[config.mk]
export PLATFORM = asap7
export DESIGN_NAME = datamem_arbiter_flat
export DESIGN_NICKNAME = d
export VERILOG_FILES = /design/src/rtl/datamem_arbiter_if.sv /design/src/rtl/datamem_arbiter.sv /design/src/flat_wrapper.sv
export SDC_FILE = /design/constraint.sdc
export NUM_CORES = 1
export LEC_CHECK = 0
export BUFFER_PORTS_ARGS = -buffer_cell BUFx2_ASAP7_75t_R
export CAP_MARGIN = 5
export CORE_MARGIN = 2
export CORE_UTILIZATION = 41
export CORNER = WC
export CTS_BUF_LIST = BUFx16f_ASAP7_75t_R
export CTS_CLUSTER_DIAMETER = 10
export DETAILED_ROUTE_END_ITERATION = 10
export MAX_ROUTING_LAYER = M5
export PLACE_DENSITY_LB_ADDON = 0.2
export REMOVE_ABC_BUFFERS = 1
export SLEW_MARGIN = 30
export SYNTH_ARGS = -nofsm -noshare
export SYNTH_HDL_FRONTEND = slang
export SYNTH_SLANG_ARGS = --single-unit
[constraint.sdc]
# times in ps, capacitances in fF
create_clock -name clk -period 930 [get_ports clk]
set_clock_uncertainty 20 [all_clocks]
set_input_delay 46.5 -clock clk [delete_from_list [all_inputs] [get_ports clk]]
set_output_delay 46.5 -clock clk [all_outputs]
set_load 2 [all_outputs]
[src/rtl/datamem_arbiter_if.sv]
// Bundle of the two requester ports and the shared single-port memory command
// bus that the arbiter sits between.
interface datamem_arbiter_if #(
    parameter int AW = 8,
    parameter int DW = 8
);
    // Handshake: a requester raises req_x with we_x/addr_x/wdata_x/lock_x and
    // holds them stable until it samples gnt_x=1 on a rising clock edge; that
    // edge completes the command. A read returns on rvalid_x one cycle later.
    logic          req_a;
    logic          we_a;
    logic          lock_a;
    logic [AW-1:0] addr_a;
    logic [DW-1:0] wdata_a;
    logic          gnt_a;
    logic          rvalid_a;
    logic [DW-1:0] rdata_a;

    logic          req_b;
    logic          we_b;
    logic          lock_b;
    logic [AW-1:0] addr_b;
    logic [DW-1:0] wdata_b;
    logic          gnt_b;
    logic          rvalid_b;
    logic [DW-1:0] rdata_b;

    logic          mem_read;
    logic          mem_write;
    logic [AW-1:0] mem_addr;
    logic [DW-1:0] mem_wdata;
    logic [DW-1:0] mem_rdata;

    // Requesters plus the memory itself.
    modport master (
        output req_a, we_a, lock_a, addr_a, wdata_a,
        input  gnt_a, rvalid_a, rdata_a,
        output req_b, we_b, lock_b, addr_b, wdata_b,
        input  gnt_b, rvalid_b, rdata_b,
        input  mem_read, mem_write, mem_addr, mem_wdata,
        output mem_rdata
    );

    // The arbiter.
    modport slave (
        input  req_a, we_a, lock_a, addr_a, wdata_a,
        output gnt_a, rvalid_a, rdata_a,
        input  req_b, we_b, lock_b, addr_b, wdata_b,
        output gnt_b, rvalid_b, rdata_b,
        output mem_read, mem_write, mem_addr, mem_wdata,
        input  mem_rdata
    );
endinterface

[src/rtl/datamem_arbiter.sv]
// Two-port round-robin arbiter for a single-port data memory, with optional
// locked bursts of up to BURST_MAX consecutive grants to one owner.
module datamem_arbiter #(
    parameter int AW        = 8,
    parameter int DW        = 8,
    parameter int BURST_MAX = 4
) (
    input  logic                 clk,
    input  logic                 rst,
    datamem_arbiter_if.slave     bus,
    output logic [1:0]           o_dbg_state,
    output logic                 o_dbg_ptr,
    output logic [3:0]           o_dbg_cnt
);

    typedef enum logic [1:0] {
        ST_IDLE   = 2'd0,
        ST_LOCK_A = 2'd1,
        ST_LOCK_B = 2'd2
    } state_t;

    localparam logic [3:0] LP_MAX = 4'(BURST_MAX);

    state_t     r_state;
    state_t     w_state_nxt;
    logic       r_ptr;        // 0 favours A, 1 favours B
    logic       w_ptr_nxt;
    logic [3:0] r_cnt;
    logic [3:0] w_cnt_nxt;
    logic [3:0] w_cnt_inc;
    logic       r_rvalid_a;
    logic       r_rvalid_b;
    logic       w_gnt_a;
    logic       w_gnt_b;

    assign w_cnt_inc = r_cnt + 4'd1;

    // Grant decode; reset overrides so nothing reaches the memory during rst.
    always_comb begin
        w_gnt_a = 1'b0;
        w_gnt_b = 1'b0;
        case (r_state)
            ST_IDLE: begin
                if (bus.req_a && bus.req_b) begin
                    w_gnt_a = ~r_ptr;
                    w_gnt_b = r_ptr;
                end else begin
                    w_gnt_a = bus.req_a;
                    w_gnt_b = bus.req_b;
                end
            end
            ST_LOCK_A: w_gnt_a = bus.req_a;
            ST_LOCK_B: w_gnt_b = bus.req_b;
            default: ;
        endcase
        if (rst) begin
            w_gnt_a = 1'b0;
            w_gnt_b = 1'b0;
        end
    end

    always_comb begin
        w_state_nxt = r_state;
        w_cnt_nxt   = r_cnt;
        w_ptr_nxt   = r_ptr;
        if (w_gnt_a) begin
            w_ptr_nxt = 1'b1;
        end else if (w_gnt_b) begin
            w_ptr_nxt = 1'b0;
        end
        case (r_state)
            ST_IDLE: begin
                w_cnt_nxt = 4'd0;
                if (w_gnt_a && bus.lock_a) begin
                    w_state_nxt = ST_LOCK_A;
                    w_cnt_nxt   = 4'd1;
                end else if (w_gnt_b && bus.lock_b) begin
                    w_state_nxt = ST_LOCK_B;
                    w_cnt_nxt   = 4'd1;
                end
            end
            ST_LOCK_A: begin
                // Owner dropped out, released the lock, or used up its burst.
                if (!w_gnt_a || !bus.lock_a || (w_cnt_inc == LP_MAX)) begin
                    w_state_nxt = ST_IDLE;
                    w_cnt_nxt   = 4'd0;
                end else begin
                    w_cnt_nxt = w_cnt_inc;
                end
            end
            ST_LOCK_B: begin
                if (!w_gnt_b || !bus.lock_b || (w_cnt_inc == LP_MAX)) begin
                    w_state_nxt = ST_IDLE;
                    w_cnt_nxt   = 4'd0;
                end else begin
                    w_cnt_nxt = w_cnt_inc;
                end
            end
            default: begin
                w_state_nxt = ST_IDLE;
                w_cnt_nxt   = 4'd0;
            end
        endcase
    end

    always_ff @(posedge clk or posedge rst) begin
        if (rst) begin
            r_state    <= ST_IDLE;
            r_ptr      <= 1'b0;
            r_cnt      <= 4'd0;
            r_rvalid_a <= 1'b0;
            r_rvalid_b <= 1'b0;
        end else begin
            r_state    <= w_state_nxt;
            r_ptr      <= w_ptr_nxt;
            r_cnt      <= w_cnt_nxt;
            r_rvalid_a <= w_gnt_a & ~bus.we_a;
            r_rvalid_b <= w_gnt_b & ~bus.we_b;
        end
    end

    assign bus.gnt_a     = w_gnt_a;
    assign bus.gnt_b     = w_gnt_b;
    assign bus.mem_read  = (w_gnt_a & ~bus.we_a) | (w_gnt_b & ~bus.we_b);
    assign bus.mem_write = (w_gnt_a & bus.we_a) | (w_gnt_b & bus.we_b);
    assign bus.mem_addr  = w_gnt_b ? bus.addr_b : bus.addr_a;
    assign bus.mem_wdata = w_gnt_b ? bus.wdata_b : bus.wdata_a;
    assign bus.rvalid_a  = r_rvalid_a;
    assign bus.rvalid_b  = r_rvalid_b;
    assign bus.rdata_a   = bus.mem_rdata;
    assign bus.rdata_b   = bus.mem_rdata;

    assign o_dbg_state = r_state;
    assign o_dbg_ptr   = r_ptr;
    assign o_dbg_cnt   = r_cnt;

    a_one_hot_gnt: assert property (@(posedge clk) disable iff (rst) !(w_gnt_a && w_gnt_b));
    a_one_hot_rvalid: assert property (@(posedge clk) disable iff (rst) !(r_rvalid_a && r_rvalid_b));

endmodule

[src/flat_wrapper.sv]
// flat-port wrapper written by rule: the top's interface ports become plain ports
module datamem_arbiter_flat 
#(
    parameter int AW        = 8,
    parameter int DW        = 8,
    parameter int BURST_MAX = 4
)
  (clk, rst, o_dbg_state, o_dbg_ptr, o_dbg_cnt, bus_req_a, bus_we_a, bus_lock_a, bus_addr_a, bus_wdata_a, bus_gnt_a, bus_rvalid_a, bus_rdata_a, bus_req_b, bus_we_b, bus_lock_b, bus_addr_b, bus_wdata_b, bus_gnt_b, bus_rvalid_b, bus_rdata_b, bus_mem_read, bus_mem_write, bus_mem_addr, bus_mem_wdata, bus_mem_rdata);
  datamem_arbiter_if #(.AW(AW), .DW(DW)) bus_i ();
  input  logic clk;
  input  logic rst;
  output logic [1:0] o_dbg_state;
  output logic o_dbg_ptr;
  output logic [3:0] o_dbg_cnt;
  input wire logic [$bits(bus_i.req_a)-1:0] bus_req_a;
  input wire logic [$bits(bus_i.we_a)-1:0] bus_we_a;
  input wire logic [$bits(bus_i.lock_a)-1:0] bus_lock_a;
  input wire logic [$bits(bus_i.addr_a)-1:0] bus_addr_a;
  input wire logic [$bits(bus_i.wdata_a)-1:0] bus_wdata_a;
  output wire logic [$bits(bus_i.gnt_a)-1:0] bus_gnt_a;
  output wire logic [$bits(bus_i.rvalid_a)-1:0] bus_rvalid_a;
  output wire logic [$bits(bus_i.rdata_a)-1:0] bus_rdata_a;
  input wire logic [$bits(bus_i.req_b)-1:0] bus_req_b;
  input wire logic [$bits(bus_i.we_b)-1:0] bus_we_b;
  input wire logic [$bits(bus_i.lock_b)-1:0] bus_lock_b;
  input wire logic [$bits(bus_i.addr_b)-1:0] bus_addr_b;
  input wire logic [$bits(bus_i.wdata_b)-1:0] bus_wdata_b;
  output wire logic [$bits(bus_i.gnt_b)-1:0] bus_gnt_b;
  output wire logic [$bits(bus_i.rvalid_b)-1:0] bus_rvalid_b;
  output wire logic [$bits(bus_i.rdata_b)-1:0] bus_rdata_b;
  output wire logic [$bits(bus_i.mem_read)-1:0] bus_mem_read;
  output wire logic [$bits(bus_i.mem_write)-1:0] bus_mem_write;
  output wire logic [$bits(bus_i.mem_addr)-1:0] bus_mem_addr;
  output wire logic [$bits(bus_i.mem_wdata)-1:0] bus_mem_wdata;
  input wire logic [$bits(bus_i.mem_rdata)-1:0] bus_mem_rdata;
  assign bus_i.req_a = bus_req_a;
  assign bus_i.we_a = bus_we_a;
  assign bus_i.lock_a = bus_lock_a;
  assign bus_i.addr_a = bus_addr_a;
  assign bus_i.wdata_a = bus_wdata_a;
  assign bus_gnt_a = bus_i.gnt_a;
  assign bus_rvalid_a = bus_i.rvalid_a;
  assign bus_rdata_a = bus_i.rdata_a;
  assign bus_i.req_b = bus_req_b;
  assign bus_i.we_b = bus_we_b;
  assign bus_i.lock_b = bus_lock_b;
  assign bus_i.addr_b = bus_addr_b;
  assign bus_i.wdata_b = bus_wdata_b;
  assign bus_gnt_b = bus_i.gnt_b;
  assign bus_rvalid_b = bus_i.rvalid_b;
  assign bus_rdata_b = bus_i.rdata_b;
  assign bus_mem_read = bus_i.mem_read;
  assign bus_mem_write = bus_i.mem_write;
  assign bus_mem_addr = bus_i.mem_addr;
  assign bus_mem_wdata = bus_i.mem_wdata;
  assign bus_i.mem_rdata = bus_mem_rdata;
  datamem_arbiter #(.AW(AW), .DW(DW), .BURST_MAX(BURST_MAX)) u_core (.clk(clk), .rst(rst), .bus(bus_i), .o_dbg_state(o_dbg_state), .o_dbg_ptr(o_dbg_ptr), .o_dbg_cnt(o_dbg_cnt));
endmodule
==> results.toml, run 1 <==
[status]
outcome = "finished clean"

[setup_path]
critPathTopFamily = "buffers and inverters"
critPathMaxStageDelay_ps = 115
cp_num_buf_inv = 3
criticalPathCategory = "flop to primary output"
required_ps = 864
crit_chain = "AND3x1 -> OR3x1 -> BUFx3 -> BUFx3 -> AO21x2 -> BUFx2"
cp_slowest_cell = "DFFASRHQNx1"
cp_max_fo = 7
cp-end-kind = "primary output"
arrival_ps = 428
cp_common_cell = "BUFx3"
cp-start-kind = "flop"

[layout]
final_nets = 215
final_layout_size_suffix_gt1_share_pct = 69.9
diodes = 0
synthToLayoutAreaGrowth_pct = 50.6

[power]
sw_frac_of_total_pct = 25.5
powerDensity_nw_per_um2 = 2380
switchingPower_mw = 0.0108
vdd_ir_drop_max_v = 0.00188
pwr-share-clk_pct = 52.0
comb_power_share_pct = 31.2
power_mw = 0.0422
p_leak_nw = 227
p_int_mw = 0.0312
seqPwrFrac_pct = 16.8

[timing]
fmax_mhz = 2020
tns_ps = 0
relSlewSlack_pct = 73.9
fin_crit_ps = 495
drv_slew = 0
tightestPinTransition_ps = 83.5
rsz0062_at_grt = "false"
setup_violations = 0
hold_viol_final = 0
fin_crit_sh_pct = 53.2

[floorplan]
rows = 19
io_pins = 93
die_y_um = 9.36
start_util_pct = 43.4
die_x_um = 9.36
core-area_um2 = 27.1
dieArea_um2 = 87.7

[clock_tree]
cts_tree = "done"
cts_made_buffers = 3
clock_path_buffers = 2
clock_sinks = 9
postCtsSetupBuffers = 0
clock_latency_ps = 48
htreeDepth = 1
clk_pin_slew_worst_paths_ps = 11
cts-root-buf = "BUFx16f"

[drt]
wl_um = 370
detailroute.via_count = 1103
drt-initial-drc-count = 14
first_pass_iters = 2
vias_per_cell = 5.41
routedWlPerCell_um = 1.81
ant_nets = 0
drc = 0

[logic_synthesis]
netlist_area_um2 = 11.8
ys.warnings.count = 1
syn_avg_cell_area_um2 = 0.116
synth-seq-cells = 9
ys_types = 28
synth_cells = 102
ys_seq_area_share_pct = 28.9

[placed_design]
hpwlAfterDp_um = 335
place_congestion = 0.535
portBuffers = 68

[grt]
globalRouteTotalUtil_pct = 6.51
grt-ovfl-total = 0
grt_pass1_vias = 1165
grt_pass1_wl_um = 558
grt_max_degree = 19

[job]
max_cap_viol_count = 0

[worst_hold_path]
hold_path_class = "input port to async pin"
## power groups by stage
stage / Sequential, mW / Clock [mW] / Combinational (mW)
floorplan: 0.00707 / 0 / 0.00742
global placement: 0.00714 / 0 / 0.0129
detailed placement: 0.00714 / 0 / 0.0133
CTS: 0.00709 / 0.0221 / 0.0133
global route: 0.00715 / 0.0225 / 0.0139
finish: 0.00709 / 0.0220 / 0.0132
## per-stage QoR
| stage | instance area (um2) | std cells | worst slack (ps) | utilization [%] | hold WS, ps |
|---|---|---|---|---|---|
| global route | 17.8 | 204 | 421 | 65.4 | 4.43 |
| finish | 17.8 | 204 | 435 | 65.4 | 1.59 |
| floorplan | 10.4 | 90 | 479 | - | 14.7 |
| CTS | 17.8 | 204 | 434 | 65.4 | 1.59 |
| global placement | 16.4 | 196 | 425 | 60.5 | 48.8 |
| detailed placement | 16.7 | 199 | 485 | 61.4 | 49.7 |
## per-layer routing
metal  wire, um  GRT usage (%)  vias up  part of all wire (%)
M6            0              -        0                     0
M3          143           8.98       91                    39
M4           48           3.84       87                    13
M7            0              -        -                     0
M5           83           5.01        0                    22
M1            -              -      432                     -
M2           94           7.28      493                    25
## final timing paths
check,from,endpoint,slack (ps),cells past startpoint
max in group asynchronous,rst,u_core.bus.rvalid_a,868,2
hold / removal,rst,u_core.o_dbg_state[1],2,2
setup / recovery,u_core.o_dbg_state[1],bus_mem_wdata[1],435,6
setup reg to reg,u_core.o_dbg_state[1],u_core.o_dbg_cnt[2],539,4
hold reg to reg,u_core.o_dbg_state[0],u_core.o_dbg_state[0],109,1
min in group clk,bus_we_a,u_core.bus.rvalid_a,18,3
## synth_stat cells
library cell	instances	area (um2)
AND2x2	22	1.92
AND2x4	1	0.146
AND3x1	1	0.0875
AND4x2	1	0.117
AND5x1	1	0.117
AO21x1	10	0.875
AO21x2	8	0.816
AO22x1	1	0.131
AO32x1	1	0.117
BUFx12f	1	0.262
BUFx2	17	1.24
BUFx6f	2	0.292
DFFASRHQNx1	9	3.41
INVx1	10	0.437
INVx2	1	0.0583
INVx8	1	0.146
NAND2x1	1	0.0875
NAND3x1	1	0.160
NOR2x1	1	0.0875
OA211x2	1	0.117
OA21x2	2	0.204
OA22x2	1	0.146
OR2x2	1	0.0875
OR3x1	3	0.262
OR4x1	1	0.102
TIEHIx1	1	0.0437
XNOR2x2	1	0.160
XOR2x2	1	0.160
## sequential cells by signal (all words and copies together) (netlist names)
name	count
u_core.bus.rvalid_a	1
u_core.bus.rvalid_b	1
u_core.o_dbg_cnt	4
u_core.o_dbg_ptr	1
u_core.o_dbg_state	2
## cells in the final DEF, fill, tap and decap left out, types with 2 or more instances in the layout
| cell | Yosys | routed |
|---|---|---|
| INVx1 | 10 | 11 |
| AND2x2 | 22 | 22 |
| OR3x1 | 3 | 3 |
| DFFASRHQNx1 | 9 | 9 |
| AO21x2 | 8 | 8 |
| BUFx2 | 17 | 69 |
| OA21x2 | 2 | 2 |
| TIEHIx1 | 1 | 9 |
| BUFx3 | 0 | 3 |
| AO21x1 | 10 | 10 |
| BUFx16f | 0 | 3 |
## logic make-up after synthesis
group	share of synthesized area [%]
xor gates and xnor gates	2.72
other	0.371
buffers and inverters	20.6
and+or+nand+nor	26.9
DFF	28.9
AOI/OAI and AO/OA	20.4
## repair_timing
action,CTS,global route
hold endpoints to repair,1,0
hold buffers,1,0
resized for setup,0,0
## area by class of cell
class / instances / area (um2)
clock inverters: 1 / 0.0437
inverters: 12 / 0.642
tie cells: 9 / 0.394
multi-input cells: 60 / 5.90
well taps: 38 / 1.11
fillers: 171 / 9.39
flip-flops and latches: 9 / 3.41
clock buffers: 3 / 0.962
repair buffers: 72 / 5.29
Power figures use the tool's default switching activity.
==> run 2, diff against run 1 <==
--- a/config.mk
+++ b/config.mk
@@ -5,10 +5,11 @@
 export SDC_FILE = /design/constraint.sdc
 export NUM_CORES = 1
 export LEC_CHECK = 0
+export ABC_AREA = 1
 export BUFFER_PORTS_ARGS = -buffer_cell BUFx2_ASAP7_75t_R
 export CAP_MARGIN = 5
 export CORE_MARGIN = 2
-export CORE_UTILIZATION = 41
+export CORE_UTILIZATION = 37
 export CORNER = WC
 export CTS_BUF_LIST = BUFx16f_ASAP7_75t_R
 export CTS_CLUSTER_DIAMETER = 10
==> constraint.sdc (replaced) <==
# times in ps, capacitances in fF
create_clock -name clk -period 440 [get_ports clk]
set_clock_uncertainty 20 [all_clocks]
set_input_delay 22 -clock clk [delete_from_list [all_inputs] [get_ports clk]]
set_output_delay 22 -clock clk [all_outputs]
set_load 2 [all_outputs]
==> results.toml, run 2 <==
[clock_tree]
cts-root-buf = "BUFx16f"
cts_made_buffers = 3
clock_latency_ps = 48
clk_pin_slew_worst_paths_ps = 11
cts_tree = "done"
htreeDepth = 1
clock_sinks = 9
clock_path_buffers = 2

[setup_path]
critPathMaxStageDelay_ps = 99
cp_max_fo = 16
criticalPathCategory = "flop to primary output"
r2r-start = "u_core.o_dbg_state[0]"
crit_chain = "INVx2 -> NOR2x2 -> BUFx3 -> OA21x2 -> AO21x1 -> BUFx2"
worst_r2r_endpoint = "u_core.o_dbg_state[0]"
endpoint = "bus_mem_wdata[6]"
arrival_ps = 379
reg2reg_setup_slack_ps = 54
rr_worst_depth = 8
cp-start-kind = "flop"
critPathTopFamily = "buffers and inverters"
cp.depth = 6
cp-end-kind = "primary output"
setup.worst_path.start = "u_core.o_dbg_ptr"
cp_slowest_cell = "DFFASRHQNx1"
required_ps = 398
cp_num_buf_inv = 3

[drt]
first_pass_iters = 2
routedWlPerCell_um = 1.80
vias_per_cell = 5.48
wl_um = 415
ant_nets = 0
detailroute.via_count = 1265
drt-initial-drc-count = 18
drc = 0

[power]
switchingPower_mw = 0.0555
powerDensity_nw_per_um2 = 7210
pwr-share-clk_pct = 31.6
power_mw = 0.147
p_int_mw = 0.0916
comb_power_share_pct = 53.0
p_leak_nw = 231
sw_frac_of_total_pct = 37.7
vdd_ir_drop_max_v = 0.00260
seqPwrFrac_pct = 15.4

[logic_synthesis]
synthXorXnorAreaFrac_pct = 2.28
synth.most_common_cell = "BUFx2"
synth-seq-cells = 9
synthTopCellsByCount = "19 x BUFx2, 18 x AO21x1, 16 x OA21x2"
syn_avg_cell_area_um2 = 0.116
synthSimpleGateAreaFrac_pct = 27.1
netlist_area_um2 = 14.0
yosys.area.top_type = "DFFASRHQNx1"
synthAdderAreaFrac_pct = 0
synthTopCellsByArea = "DFFASRHQNx1 24%, OA21x2 12%, AO21x1 11%"
yosys.area.top_type_share_pct = 24.3
ys.warnings.count = 1
synth_compound_area_share_pct = 27.8
ys_types = 25
async_flop_share_pct = 100
synth_cells = 121
ys_seq_area_share_pct = 24.3
synth_ff_type = "DFFASRHQNx1"
synth_comb_area_leader = "compound AO/OA/AOI/OAI gates"

[floorplan]
die_x_um = 10.2
core-area_um2 = 36.2
io_pins = 93
start_util_pct = 38.7
dieArea_um2 = 103
rows = 22
die_y_um = 10.2

[job]
max_cap_viol_count = 0

[worst_hold_path]
hold_path_class = "input port to async pin"

[grt]
grt_pass1_vias = 1294
grt-busiest-layer = "M3"
grt-ovfl-total = 0
grt_pass1_wl_um = 623
grt_max_degree = 18
grt_use_m3_pct = 8.36
globalRouteTotalUtil_pct = 6.41
m4_usage_pct = 4.16
use_m2_pct = 7.93

[timing]
fin_hold_ws_ps = 1.24
tightestPinTransition_ps = 82.3
fmax_mhz = 2370
rsz0062_at_grt = "false"
layout_setup_ws_ps = 18.6
tns_ps = 0
hold_viol_final = 0
fin_crit_ps = 421
setup_violations = 0
drv_slew = 0
fin_crit_sh_pct = 95.8
relSlewSlack_pct = 74.3

[layout]
largest_reg_flops = 4
postLayoutCellArea_um2 = 20.4
final_nets = 236
final_layout_size_suffix_gt1_share_pct = 60.4
final_cell_mix = "75 x BUFx2, 18 x AO21x1, 16 x OA21x2"
synthToLayoutAreaGrowth_pct = 45.6
layout_commonest_cell = "BUFx2"
diodes = 0

[placed_design]
place_congestion = 0.580
pre_cts_slack_ps = 55.9
portBuffers = 68
dpl_cell_area_um2 = 19.1
hpwlAfterDp_um = 369

[status]
outcome = "finished clean"
-- run 2: worst min-delay path by stage --
stage | end | slack, ps | cells past startpoint
after floorplan | u_core.bus.rvalid_a | -14 | 1
after CTS | u_core.o_dbg_state[1] | 2 | 3
after detailed placement | bus_rdata_a[0] | 24 | 0
after global placement | u_core.o_dbg_state[1] | 24 | 2
final | u_core.o_dbg_state[1] | 1 | 3
after global routing | u_core.o_dbg_state[1] | 3 | 3
-- run 2: what timing repair did --
| item | 4_1_cts | 5_1_grt |
|---|---|---|
| hold buffers | 3 | 0 |
| setup buffers | 0 | 1 |
| endpoints found under the hold margin | 11 | 0 |
| setup endpoints to repair | 0 | 16 |
| resized for setup | 0 | 2 |
-- run 2: metrics by stage --
stage               utilization (%)  std cells
floorplan                         -        106
finish                         56.4        231
CTS                            56.1        230
global placement               52.7        223
global route                   56.4        231
detailed placement             52.7        223
-- run 2: tightest hold or removal path, cell delays in order --
cell,delay [ps]
BUFx2,24
BUFx2,31
INVx3,28
-- run 2: logic make-up (layout without fill, tap and decap cells) --
group	after synthesis	in the layout
compound gates	39	39
xor+xnor	2	2
buf+inv	37	95
flops	9	9
other cells	1	9
simple gates	33	33
-- run 2: cell type report --
type | count | area (um2)
Fill cell | 216 | 15.8
Multi-Input combinational cell | 74 | 8.03
Timing Repair Buffer | 77 | 5.64
Sequential cell | 9 | 3.41
Tap cell | 44 | 1.28
Clock buffer | 3 | 0.962
Inverter | 14 | 0.671
Tie cell | 9 | 0.394
Clock inverter | 1 | 0.0437
-- run 2: per-layer routing --
metal / up-vias / wire length [um]
M2: 614 / 120
M6: 0 / 0
M3: 80 / 166
M7: - / 0
M1: 499 / -
M5: 0 / 70
M4: 72 / 59
-- run 2: power groups by stage --
stage	logic (mW)	clock network [mW]	registers, mW
final	0.0781	0.0466	0.0227
after detailed placement	0.0769	0	0.0233
after CTS	0.0774	0.0471	0.0232
after global routing	0.0823	0.0480	0.0230
after floorplan	0.0493	0	0.0254
after global placement	0.0763	0	0.0232
==> run 3, diff against run 2 <==
==> constraint.sdc (replaced) <==
# times in ps, capacitances in fF
create_clock -name clk -period 440 [get_ports clk]
set_clock_uncertainty 20 [all_clocks]
set_input_delay 88 -clock clk [delete_from_list [all_inputs] [get_ports clk]]
set_output_delay 88 -clock clk [all_outputs]
set_load 2 [all_outputs]
==> results.toml, run 3 (synthesis gave the netlist of run 2 again) <==
[timing]
hold_viol_final = 0
setup_violations = 18
fin_crit_ps = 462
fin_hold_ws_ps = 61.9
fmax_mhz = 2160
drv_slew = 0
layout_setup_ws_ps = -21.9
relSlewSlack_pct = 75.8
tns_ps = -332
fin_crit_sh_pct = 105
tightestPinTransition_ps = 77.3
rsz0062_at_grt = "true"

[placed_design]
hpwlAfterDp_um = 372
place_congestion = 0.610
dp_cells = 224
dpl_cell_area_um2 = 19.3
portBuffers = 68

[clock_tree]
cts_hold_buf = 0
cts_made_buffers = 3
cts-root-buf = "BUFx16f"
cts_tree = "done"
htreeDepth = 1
clock_latency_ps = 48
clock_path_buffers = 2
clock_sinks = 9
clk_pin_slew_worst_paths_ps = 11

[drt]
vias_per_cell = 5.60
dr_wl_m4_um = 67
routedWlPerCell_um = 1.85
wl_m3_um = 178
wl_m2_um = 140
detailroute.via_count = 1371
drc = 0
ant_nets = 0
wl_um = 453
first_pass_iters = 2
drt-initial-drc-count = 5

[setup_path]
cp-end-kind = "primary output"
arrival_ps = 354
required_ps = 332
reg2reg_setup_slack_ps = 12
criticalPathCategory = "flop to primary output"
cp-start-kind = "flop"
worst_r2r_endpoint = "u_core.o_dbg_state[0]"
rr_worst_depth = 10
cp_max_fo = 7
r2r-start = "u_core.o_dbg_state[0]"

[layout]
final_cell_mix = "60 x BUFx2, 20 x BUFx3, 18 x AO21x1"
nFillCells = 195
final_nets = 250
diodes = 0
synthToLayoutAreaGrowth_pct = 61.4
layout_commonest_cell = "BUFx2"
final_layout_size_suffix_gt1_share_pct = 63.7
postLayoutCellArea_um2 = 22.7
largest_reg_flops = 4
final_cells = 245

[grt]
grt_pass1_wl_um = 680
grt_pass1_vias = 1397
grt-ovfl-total = 0
grt_max_degree = 13
globalRouteTotalUtil_pct = 6.95

[floorplan]
dieArea_um2 = 103
rows = 22
core-area_um2 = 36.2
die_x_um = 10.2
start_util_pct = 38.7
die_y_um = 10.2
io_pins = 93

[power]
seqPwrFrac_pct = 13.3
p_int_mw = 0.106
vdd_ir_drop_max_v = 0.00322
comb_power_share_pct = 59.1
switchingPower_mw = 0.0624
sw_frac_of_total_pct = 37.0
p_leak_nw = 283
powerDensity_nw_per_um2 = 7440
pwr-share-clk_pct = 27.6

[status]
outcome = "finished, violations left"
violations = "setup timing"

[job]
max_cap_viol_count = 0

[worst_hold_path]
hold_depth = 3
hold_path_class = "input port to flop"
hp-start = "bus_we_b"
worst_hold_path.endpoint = "u_core.bus.rvalid_b"
run 3: changes by cell type in the layout (fill, tap and decap cells not counted), sizes merged:
cell | previous run | this run
BUF | 80 | 91
NOR2 | 10 | 13
run 3: metal layers:
metal	track usage (%)	up-vias	part of all wire [%]
M7	-	-	0
M6	-	0	0
M5	4.16	0	15
M4	4.04	71	15
M3	8.94	103	39
M2	9.57	668	31
M1	-	529	-
run 3: worst max path at each step:
stage | startpoint | to | slack, ps | cells after the start
floorplan | u_core.o_dbg_state[0] | bus_mem_write | -47 | 3
global placement | bus_req_b | bus_mem_write | -3 | 5
detailed placement | bus_req_b | bus_mem_write | -6 | 5
CTS | u_core.o_dbg_state[1] | bus_mem_addr[3] | -26 | 6
global route | u_core.o_dbg_state[1] | bus_mem_addr[3] | -31 | 6
finish | u_core.o_dbg_state[1] | bus_mem_addr[3] | -22 | 6
run 3: power by group through the flow:
| stage | registers (mW) | logic, mW | clock network, mW |
|---|---|---|---|
| after detailed placement | 0.0227 | 0.0801 | 0 |
| after CTS | 0.0226 | 0.0979 | 0.0468 |
| after floorplan | 0.0254 | 0.0493 | 0 |
| after global routing | 0.0227 | 0.105 | 0.0480 |
| after global placement | 0.0226 | 0.0794 | 0 |
| final | 0.0225 | 0.0996 | 0.0464 |
run 3: area by class of cell:
type | instances | area [um2] | share of cell area, %
clock buffer | 3 | 0.962 | 4.25
clock inverter | 1 | 0.0437 | 0.193
inverter | 14 | 0.671 | 2.96
multi-input combinational | 77 | 8.60 | 38.0
sequential | 9 | 3.41 | 15.1
tap | 44 | 1.28 | 5.66
tie | 9 | 0.394 | 1.74
timing repair buffer | 88 | 7.29 | 32.2
run 3: what timing repair did:
action	4_1_cts	5_1_grt
resized for setup	25	5
gates cloned	4	0
pin swaps	12	9
endpoints found under the setup margin	20	24
setup buffers	11	2
run 3: stage by stage:
step | total power [mW] | setup slack, ps | util (%)
floorplan | 0.0747 | -47.2 | -
CTS | 0.167 | -26.4 | 61.7
finish | 0.168 | -21.9 | 62.5
global route | 0.175 | -31.1 | 62.5
global placement | 0.102 | -2.92 | 53.3
detailed placement | 0.103 | -6.25 | 53.3
run 3: worst max-delay path, cell delays in order, from the launching register on:
cell and delay (ps):
DFFASRHQNx1 103, NAND2x2 36, NOR2x2 26, BUFx6f 37, OA21x2 38, AO21x1 33, BUFx3 30
